--- src/rtl/score_counter.sv ---
// score_counter
// -------------
// One cascadable decimal score digit with a seven-segment display output.
// The digit counts up or down by one on requests from game logic or from a
// less-significant digit, and emits carry/borrow pulses to the next
// more-significant digit. Carry and borrow are combinational so that a
// whole chain of digits updates on the same clock edge.
//
// Optional build macro: SCORE_COUNTER_EDGE_EN
//   defined     - requests are edge-detected. A level held for N cycles
//                 counts exactly once.
//   not defined - requests are level-sensitive. The digit steps once per
//                 clock while a request is high.
//
// Parameters:
//   MAX_COUNT   highest digit value (1..15). Counting up wraps MAX_COUNT->0.
//   BLANK_ZERO  when 1, the display blanks at count 0 unless otherLeds=1.
//
// Ports:
//   clk              in   rising-edge clock
//   Reset            in   asynchronous active-low reset
//   incrementInPos   in   count-up request
//   incrementInNeg   in   count-down request
//   otherLeds        in   a more-significant digit is non-zero
//   incrementOutPos  out  carry pulse to the next digit
//   incrementOutNeg  out  borrow pulse to the next digit
//   leds[6:0]        out  active-low segments, bit order {g,f,e,d,c,b,a}
//   count[3:0]       out  registered digit value
//
// Handshake: there is no valid/ready pair. Each request is sampled on every
// rising clk edge while Reset=1. A carry or borrow output is valid in the
// same cycle as the request that causes it, and the receiving digit consumes
// it on that same edge.
module score_counter #(
  parameter int unsigned MAX_COUNT  = 9,
  parameter bit          BLANK_ZERO = 1'b0
) (
  input  logic       clk,
  input  logic       Reset,
  input  logic       incrementInPos,
  input  logic       incrementInNeg,
  input  logic       otherLeds,
  output logic       incrementOutPos,
  output logic       incrementOutNeg,
  output logic [6:0] leds,
  output logic [3:0] count
);

  localparam logic [3:0] MAX_C = 4'(MAX_COUNT);

  logic [3:0] count_q, count_d;
  logic       pos_req, neg_req;
  logic       up, dn;
  logic       at_max, at_zero;

`ifdef SCORE_COUNTER_EDGE_EN
  logic pos_prev_q, pos_prev_d;
  logic neg_prev_q, neg_prev_d;

  always_comb begin
    pos_prev_d = incrementInPos;
    neg_prev_d = incrementInNeg;
  end

  always_ff @(posedge clk or negedge Reset) begin
    if (!Reset) begin
      pos_prev_q <= 1'b0;
      neg_prev_q <= 1'b0;
    end else begin
      pos_prev_q <= pos_prev_d;
      neg_prev_q <= neg_prev_d;
    end
  end

  // Only a 0->1 transition forms a request. Carry and borrow inherit this
  // edge qualification through up/dn.
  assign pos_req = incrementInPos & ~pos_prev_q;
  assign neg_req = incrementInNeg & ~neg_prev_q;
`else
  assign pos_req = incrementInPos;
  assign neg_req = incrementInNeg;
`endif

  // Simultaneous up and down requests cancel.
  assign up      = pos_req & ~neg_req;
  assign dn      = neg_req & ~pos_req;
  assign at_max  = (count_q == MAX_C);
  assign at_zero = (count_q == 4'd0);

  always_comb begin
    count_d = count_q;
    if (up) begin
      count_d = at_max ? 4'd0 : count_q + 4'd1;
    end else if (dn) begin
      if (!at_zero) begin
        count_d = count_q - 4'd1;
      end else if (otherLeds) begin
        count_d = MAX_C;
      end
      // At zero with no higher digits the score floors at 0.
    end
  end

  always_ff @(posedge clk or negedge Reset) begin
    if (!Reset) begin
      count_q <= 4'd0;
    end else begin
      count_q <= count_d;
    end
  end

  assign count           = count_q;
  assign incrementOutPos = up & at_max;
  assign incrementOutNeg = dn & at_zero & otherLeds;

  // Seven-segment decode, active-low {g,f,e,d,c,b,a}.
  logic [6:0] seg;
  always_comb begin
    seg = 7'b1111111;
    case (count_q)
      4'd0:  seg = 7'b1000000;
      4'd1:  seg = 7'b1111001;
      4'd2:  seg = 7'b0100100;
      4'd3:  seg = 7'b0110000;
      4'd4:  seg = 7'b0011001;
      4'd5:  seg = 7'b0010010;
      4'd6:  seg = 7'b0000010;
      4'd7:  seg = 7'b1111000;
      4'd8:  seg = 7'b0000000;
      4'd9:  seg = 7'b0010000;
      4'd10: seg = 7'b0001000; // A
      4'd11: seg = 7'b0000011; // b
      4'd12: seg = 7'b1000110; // C
      4'd13: seg = 7'b0100001; // d
      4'd14: seg = 7'b0000110; // E
      4'd15: seg = 7'b0001110; // F
      default: seg = 7'b1111111;
    endcase
  end

  always_comb begin
    leds = seg;
    // A leading zero goes dark when no more-significant digit is lit.
    if (BLANK_ZERO && at_zero && !otherLeds) begin
      leds = 7'b1111111;
    end
  end

endmodule

--- config.mk ---
export PLATFORM = asap7
export DESIGN_NAME = score_counter
export DESIGN_NICKNAME = d
export VERILOG_FILES = /design/src/rtl/score_counter.sv
export SDC_FILE = /design/constraint.sdc
export NUM_CORES = 1
export LEC_CHECK = 0
export BUFFER_PORTS_ARGS = -buffer_cell BUFx2_ASAP7_75t_R
export CAP_MARGIN = 10
export CORE_ASPECT_RATIO = 1.25
export CORE_UTILIZATION = 35
export CORNER = TC
export DETAILED_ROUTE_END_ITERATION = 10
export GPL_ROUTABILITY_DRIVEN = 0
export GPL_TIMING_DRIVEN = 0
export SLEW_MARGIN = 5
export SYNTH_ARGS = -nofsm -noshare
export SYNTH_HDL_FRONTEND = slang
export SYNTH_SLANG_ARGS = --single-unit
--- constraint.sdc ---
# times in ps, capacitances in fF
create_clock -name clk -period 410 [get_ports clk]
set_input_delay 82 -clock clk [delete_from_list [all_inputs] [get_ports clk]]
set_output_delay 82 -clock clk [all_outputs]
set_load 0.5 [all_outputs]
Word level (Yosys, flattened, before mapping) --
Memory sizes are Yosys's and may differ from the RTL's. Cells that the tools add are included.
Word-level totals: memories 1, input port bits 5, register bits after elaboration 4, output and inout port bits 13, memory bits (read-only) 112
Cells by class: reductions and logical operators 3, add/sub/neg operators 2, multiplexer cells 5, eq/ne operators 2, bitwise gates (word level) 7
Memory list:
- (no name shown) | words 16, bits a word 7, read ports 1, clocked after Yosys merged registers in 0, wr ports 0, RTL line 120 | case (count_q)
Operators with widths (number):
- 4-bit 2-to-1 mux | 5
- 1-bit AND | 5
- 4-bit by 1-bit adder with 4-bit output, second input constant | 1
- 4-bit equality test, second input constant | 1
- 4-bit logical NOT | 1
- 4-bit by 1-bit subtractor with 4-bit output, second input constant | 1
- 3-bit inequality test, second input constant | 1
- 1-bit inverter | 2
- 2-bit AND reduction | 1
- 2-bit nonzero test | 1

Logic depth before layout (Yosys ltp) --
Gate-level depths: netlist (run 1).
word-level depth 4, mapped depth 5

Worst setup path after synthesis (run 1) --
OpenSTA, ideal clock, no wires.
kind register -> output, start register count_q[0], in the netlist count[0], end output port leds[1], cell stages (with the launch flop) 6, path slack 144.9 ps, arrival 183.1 ps, data required time 328.0 ps, path through DFFASRHQNx1 > BUFx3 > INVx2 > AND2x2 > AO21x1 > AO22x1
Between the ends: cells in the longest elaborated chain, start to end 1
Ends and longest elaborated chain:
- start: declaration | RTL line 51 | logic [3:0] count_q, count_d;
- start signal: assignment | RTL line 108 | count_q <= count_d;
- memory 16 x 7 bit
- end: declaration | RTL line 45 | output logic [6:0] leds,
Every way passes these cells.

Worst setup path in the final report (run 1) --
Ends and elaborated chain as after synthesis.

==> impl_metrics.json, run 1 <==
{
  "status": "finished, final reports clean",
  "yosysUniqueCellTypes": 23,
  "synth_flop_cell": "DFFASRHQNx1",
  "whs_ps": 39.78,
  "fin_nets": 98,
  "drc": 0,
  "core_um2": 19.95,
  "yosysSeqAreaShare": 0.2008,
  "rr_startpoint": "count[2]",
  "synth-adder-area-share": 0,
  "dr_total_vias": 685,
  "syn_area_um2": 7.552,
  "first_pass_iters": 2,
  "fin_area_um2": 10.19,
  "drive_gt1_frac": 0.4725,
  "ant_nets": 0,
  "grt_pass1_vias": 684,
  "start_kind": "flop",
  "die_w_um": 6.154,
  "tightest_slew_ps": 63.28,
  "fin_setup_tns_ps": 0,
  "cts_made_buffers": 3,
  "cp-end-kind": "primary output",
  "final_cells": 127,
  "required_ps": 328,
  "cts_setup_buffers": 0,
  "leakagePower_nw": 7.238,
  "dr_wl_m3_um": 83,
  "grt_pass1_wl_um": 281,
  "io_pins": 18,
  "reg2reg_depth": 5,
  "cp.arrival_ps": 253,
  "root_buffer": "BUFx2",
  "maxCapViolCount": 0,
  "regToRegEndpoint": "count[3]",
  "fin_crit_ps": 335.3,
  "num_antenna_cells": 0,
  "wirelength_um": 164,
  "grt_max_degree": 11,
  "cts_hold_buffers": 0,
  "skew_ps": 1.034,
  "wire_per_inst_um": 1.291,
  "setup_viol": 0,
  "power_density_nw_per_um2": 17180,
  "final_cell_mix": "BUFx2, AO21x1, INVx1, INVx2, AND2x2",
  "initial_core_util": 0.3786,
  "vdd_ir_drop_max_mv": 4.653,
  "async_reset_ff_frac": 1.000,
  "largest_reg_flops": 4,
  "drt-initial-drc-count": 23,
  "reg2reg_slack_ps": 170,
  "hold_path.class": "in -> async",
  "clk_latency_ps": 34,
  "die_h_um": 7.193,
  "wl_m2_um": 57,
  "grt_util_all_layers": 0.05033,
  "dpl_cell_area_um2": 9.973,
  "cts_tree": "done",
  "pre_cts_ws_ps": 112.4,
  "clock_sinks": 4,
  "synth_compound_area_frac": 0.3436,
  "rows": 18,
  "relSlewSlack": 0.8022,
  "dieArea_um2": 44.27,
  "clock_path_buffers": 2,
  "synthToLayoutAreaGrowth_pct": 34.95,
  "crit_type": "reg -> out",
  "cp_max_fo": 10,
  "dp_hpwl_um": 128.4,
  "ctsResizeCount": 0,
  "path_clk_slew_ps": 9,
  "ys_warn_count": 1,
  "fmax_mhz": 2983,
  "rsz0062_at_grt": "no",
  "vias_per_cell": 5.394,
  "min_period_over_period": 0.8178,
  "avgSynthCellArea_um2": 0.1111,
  "layout_commonest_cell": "BUFx2",
  "drv_slew": 0,
  "finalHoldViolations": 0,
  "top_layer": "M5",
  "wl_m4_um": 14,
  "synth_cells": 68,
  "portBuffers": 17,
  "synth_comb_area_leader": "compound AO/OA/AOI/OAI gates",
  "dpl.cell_count": 124,
  "gr-total-overflow": 0,
  "synthXorXnorAreaFrac": 0.08494,
  "fin_ws_ps": 74.72,
  "synth-seq-cells": 4,
  "htreeDepth": 1,
  "yosys.area_share.simple": 0.2510
}
cell usage after synthesis, types with 3 or more instances:
| library cell | count | area (um2) |
|---|---|---|
| AO32x1 | 3 | 0.3499 |
| DFFASRHQNx1 | 4 | 1.516 |
| XNOR2x2 | 3 | 0.4811 |
| NOR2x1 | 3 | 0.2624 |
| OA21x2 | 4 | 0.4082 |
| AND2x2 | 5 | 0.4374 |
| AND3x1 | 4 | 0.3499 |
| OR3x1 | 4 | 0.3499 |
| AO21x1 | 10 | 0.8748 |
| INVx1 | 5 | 0.2187 |
| INVx2 | 5 | 0.2916 |
layout make-up:
type	instances	area (um2)
fill	122	9.754
multi-input combinational	49	5.132
sequential	4	1.516
timing repair buffer	17	1.239
tap	36	1.050
inverter	10	0.5103
buffer	4	0.3499
clock buffer	3	0.2187
tie	4	0.1750
worst max-delay path by stage:
stage             start  endpoint  slack, ps  cells past startpoint
2_1_floorplan  count[0]   leds[1]        145                      5
3_3_place_gp   count[0]   leds[1]        112                      6
3_5_place_dp   count[0]   leds[1]        112                      6
4_1_cts        count[0]   leds[1]         75                      6
5_1_grt        count[0]   leds[1]         64                      6
6_report       count[0]   leds[1]         75                      6
routing by layer:
| layer | GRT usage | up-vias |
|---|---|---|
| M1 | - | 282 |
| M6 | 0 | 0 |
| M3 | 0.1015 | 36 |
| M4 | 0.01807 | 11 |
| M5 | 0.02383 | 0 |
| M2 | 0.1022 | 356 |
| M7 | 0 | - |
worst max-delay path, cell delays in order (launching register included):
cell and delay, ps:
DFFASRHQNx1 67, BUFx3 36, INVx2 19, AND2x2 29, AO21x1 21, AO22x1 26
BUFx2 19
kinds of logic after synthesis:
family,after synthesis
AOI/OAI and AO/OA,24
xor gates and xnor gates,4
buffers and inverters,14
DFF,4
other,1
and+or+nand+nor,21
through the flow:
step,total power (W),utilization
after global routing,0.0001845,0.5110
after floorplan,0.0001291,-
after CTS,0.0001765,0.5110
after detailed placement,0.0001646,0.5000
final,0.0001750,0.5110
after global placement,0.0001644,0.5000
power breakdown:
group          internal (W)  switching (W)
clock            0.00000734     0.00000437
sequential        0.0000189     0.00000772
combinational     0.0000744      0.0000623
total              0.000101      0.0000744
Note: power is estimated with default switching activity, not from simulation.
==> run 2, diff against run 1 <==
==> constraint.sdc (replaced) <==
# times in ps, capacitances in fF
create_clock -name clk -period 330 [get_ports clk]
set_input_delay 66 -clock clk [delete_from_list [all_inputs] [get_ports clk]]
set_output_delay 66 -clock clk [all_outputs]
set_load 0.5 [all_outputs]
==> impl_metrics.json, run 2 (same netlist as run 1, synthesis figures left out) <==
{
  "wirelength_um": 163,
  "rows": 18,
  "gr-total-overflow": 0,
  "cts_setup_buffers": 0,
  "dr_total_vias": 685,
  "portBuffers": 17,
  "clock_path_buffers": 2,
  "fin_crit_ps": 315.8,
  "wire_per_inst_um": 1.283,
  "drt-initial-drc-count": 23,
  "num_antenna_cells": 0,
  "rr_startpoint": "count[2]",
  "htreeDepth": 1,
  "synthToLayoutAreaGrowth_pct": 35.34,
  "drv_slew": 0,
  "fmax_mhz": 3167,
  "cp-end-kind": "primary output",
  "clk_latency_ps": 34,
  "vias_per_cell": 5.394,
  "cpPeakStageDelay_ps": 69,
  "core_um2": 19.95,
  "layout_commonest_cell": "BUFx2",
  "hold_path.class": "in -> async",
  "ant_nets": 0,
  "min_period_over_period": 0.9568,
  "die_w_um": 6.154,
  "rsz0062_at_grt": "no",
  "cts_hold_buffers": 0,
  "dieArea_um2": 44.27,
  "reg2reg_slack_ps": 90,
  "first_pass_iters": 2,
  "start_kind": "flop",
  "fin_setup_tns_ps": 0,
  "status": "finished, final reports clean",
  "required_ps": 264,
  "largest_reg_flops": 4,
  "io_pins": 18,
  "cts_made_buffers": 3,
  "grt_pass1_vias": 684,
  "maxCapViolCount": 0,
  "grt_max_degree": 11,
  "path_clk_slew_ps": 9,
  "slowest_stage": "DFFASRHQNx1",
  "drc": 0,
  "wl_m2_um": 56,
  "final_cell_mix": "BUFx2, AO21x1, INVx1, INVx2, AND2x2",
  "crit_chain": "BUFx4f -> INVx2 -> AND2x2 -> AO21x1 -> AO22x1 -> BUFx2",
  "initial_core_util": 0.3786,
  "nFillCells": 122,
  "power_density_nw_per_um2": 21360,
  "seqCellArea_um2": 1.516,
  "setup_viol": 0,
  "multiInputGateArea_um2": 5.132,
  "leakagePower_nw": 7.272,
  "vdd_ir_drop_max_mv": 5.786,
  "root_buffer": "BUFx2",
  "cp_max_fo": 10,
  "skew_ps": 1.034,
  "drive_gt1_frac": 0.4725,
  "finalHoldViolations": 0,
  "cp.arrival_ps": 250,
  "tightest_slew_ps": 63.28,
  "dr_wl_m3_um": 84,
  "die_h_um": 7.193,
  "regToRegEndpoint": "count[3]",
  "fin_nets": 98,
  "grt_util_all_layers": 0.05033,
  "cts_tree": "done",
  "whs_ps": 23.78,
  "clock_sinks": 4,
  "relSlewSlack": 0.8022,
  "crit_type": "reg -> out",
  "wl_m4_um": 14,
  "reg2reg_depth": 5,
  "dp_hpwl_um": 128.4,
  "grt_pass1_wl_um": 281
}
-- run 2: how the worst max path moves through the flow --
stage          slack (ps)       to  depth (start not counted)      from
2_1_floorplan          81  leds[1]                          5  count[0]
3_5_place_dp           48  leds[1]                          6  count[0]
3_3_place_gp           48  leds[1]                          6  count[0]
4_1_cts                11  leds[1]                          6  count[0]
5_1_grt                 4  leds[1]                          6  count[0]
6_report               14  leds[1]                          6  count[0]
-- run 2: cell type report --
class	instances	share of cell area
inverter	10	0.04993
timing repair buffer	17	0.1213
tie	4	0.01712
multi-input combinational	49	0.5021
tap	36	0.1027
sequential	4	0.1484
buffer	4	0.03709
clock buffer	3	0.02140
-- run 2: what timing repair did --
item / 4_1_cts / 5_1_grt
resized for setup: 0 / 1
endpoints found under the setup margin: 0 / 1
hold endpoints to repair: 0 / 0
-- run 2: critical path: cells and delay by family (launching register included) --
family / cells / cell delay (ps)
and+or+nand+nor: 1 / 28
buffers and inverters: 3 / 70
AOI/OAI and AO/OA: 2 / 47
DFF: 1 / 69
-- run 2: metrics by stage --
step / setup slack (ps) / power, W / cell area, um2 / util / cells
floorplan: 80.87 / 0.0001604 / 7.684 / - / 71
global placement: 47.55 / 0.0002042 / 9.973 / 0.5000 / 124
detailed placement: 48.42 / 0.0002045 / 9.973 / 0.5000 / 124
CTS: 10.87 / 0.0002193 / 10.19 / 0.5110 / 127
global route: 3.638 / 0.0002301 / 10.22 / 0.5124 / 127
finish: 14.24 / 0.0002183 / 10.22 / 0.5124 / 127
-- run 2: routing by layer --
layer	share of wire	GRT usage
M5	0.043	0.02383
M7	0	0
M3	0.52	0.1015
M4	0.086	0.01807
M2	0.34	0.1022
M6	0	0
-- run 2: where the power goes --
group	switching, W	total, W	internal [W]
registers	0.00000986	0.0000333	0.0000235
clock network	0.00000543	0.0000145	0.00000912
logic	0.0000773	0.000170	0.0000931
==> run 3, diff against run 2 <==
--- a/config.mk
+++ b/config.mk
@@ -13,6 +13,7 @@
 export DETAILED_ROUTE_END_ITERATION = 10
 export GPL_ROUTABILITY_DRIVEN = 0
 export GPL_TIMING_DRIVEN = 0
+export RECOVER_POWER = 50
 export SLEW_MARGIN = 5
 export SYNTH_ARGS = -nofsm -noshare
 export SYNTH_HDL_FRONTEND = slang
==> impl_metrics.json, run 3 (same netlist as run 1, synthesis figures left out) <==
{
  "cp.arrival_ps": 250,
  "wire_per_inst_um": 1.283,
  "vias_per_cell": 5.394,
  "initial_core_util": 0.3786,
  "final_util": 0.5095,
  "reg2reg_depth": 5,
  "final_cell_mix": "BUFx2, AO21x1, INVx1",
  "leakagePower_nw": 7.161,
  "tightest_slew_ps": 65.35,
  "grt_util_all_layers": 0.05033,
  "dieArea_um2": 44.27,
  "core_um2": 19.95,
  "rsz0062_at_grt": "no",
  "root_buffer": "BUFx2",
  "largest_reg_flops": 4,
  "p_int_w": 0.0001244,
  "num_antenna_cells": 0,
  "fin_crit_ps": 316.0,
  "htreeDepth": 1,
  "die_w_um": 6.154,
  "grt_pass1_vias": 684,
  "maxCapViolCount": 0,
  "vdd_ir_drop_max_mv": 5.777,
  "critPathLaunch": "count[0]",
  "ant_nets": 0,
  "clkPwrFrac": 0.067,
  "swShare": 0.4249,
  "relSlewSlack": 0.7958,
  "power.switching_w": 0.00009189,
  "cp-end-kind": "primary output",
  "skew_ps": 1.034,
  "rr_startpoint": "count[3]",
  "finalHoldViolations": 0,
  "grt_pass1_wl_um": 281,
  "drive_gt1_frac": 0.4615,
  "status": "finished, final reports clean",
  "grt_max_degree": 11,
  "power_density_nw_per_um2": 21280,
  "crit_type": "reg -> out",
  "path_clk_slew_ps": 9,
  "required_ps": 264,
  "fin_setup_tns_ps": 0,
  "dr_total_vias": 685,
  "die_h_um": 7.193,
  "drv_slew": 0,
  "min_period_over_period": 0.9574,
  "drc": 0,
  "cts_hold_buffers": 0,
  "dp_hpwl_um": 128.4,
  "clock_path_buffers": 2,
  "pwr-share-seq": 0.151,
  "gr-total-overflow": 0,
  "layout_commonest_cell": "BUFx2",
  "first_pass_iters": 2,
  "cp_max_fo": 10,
  "cts_setup_buffers": 0,
  "ctsResizeCount": 0,
  "synthToLayoutAreaGrowth_pct": 34.56,
  "cts_tree": "done",
  "io_pins": 18,
  "cts_made_buffers": 3,
  "wirelength_um": 163,
  "setup_viol": 0,
  "fmax_mhz": 3165,
  "hold_path.class": "in -> async",
  "start_kind": "flop",
  "portBuffers": 17,
  "drt-initial-drc-count": 23,
  "clock_sinks": 4,
  "fin_nets": 98,
  "rows": 18,
  "p_comb_frac": 0.782,
  "clk_latency_ps": 34
}
run 3: cell count changes in the layout (fill, tap and decap cells not counted):
cell and change:
BUFx2 +1, INVx1 +1, INVx2 -1, BUFx4f -1
run 3: power by group through the flow:
stage | logic [W] | registers (W) | clock network (W)
2_1_floorplan | 0.000128 | 0.0000323 | 0
3_3_place_gp | 0.000171 | 0.0000336 | 0
3_5_place_dp | 0.000171 | 0.0000334 | 0
4_1_cts | 0.000171 | 0.0000332 | 0.0000146
6_report | 0.000169 | 0.0000326 | 0.0000145
5_1_grt | 0.000179 | 0.0000336 | 0.0000157
run 3: worst paths after layout:
path | slack, ps | to
max in group asynchronous | 292 | count[2]
setup reg to reg | 92 | count[3]
hold reg to reg | 109 | count[1]
setup / recovery | 14 | leds[1]
hold / removal | 24 | count[1]
min in group clk | 94 | count[2]
run 3: cell type report:
cell class	count	area (um2)
fillers	124	9.783
repair buffers	17	1.239
flip-flops and latches	4	1.516
plain buffers	4	0.3353
well taps	36	1.050
tie cells	4	0.1750
inverters	10	0.4957
clock buffers	3	0.2187
multi-input cells	49	5.132
run 3: worst max-delay path: stages, from the launching register on:
cell,delay (ps)
DFFASRHQNx1,69
BUFx4f,34
INVx2,17
AND2x2,28
AO21x1,22
AO22x1,26
BUFx2,19
run 3: stage by stage:
stage                     setup WS [ps]  hold WS, ps  instance area, um2   power, W  std cells
after global routing              3.427        21.57               10.16  0.0002281        127
after global placement            47.55        60.60               9.973  0.0002042        124
final                             14.04        23.78               10.16  0.0002163        127
after floorplan                   80.87        44.84               7.684  0.0001604         71
after CTS                         10.87        23.69               10.19  0.0002193        127
after detailed placement          48.42        60.78               9.973  0.0002045        124
run 3: routing by layer:
metal  GRT usage  routed length, um  vias up
M4       0.01807                 14       11
M3        0.1015                 84       36
M7             0                  0        -
M1             -                  -      282
M2        0.1022                 56      356
M6             0                  0        0
M5       0.02383                  7        0
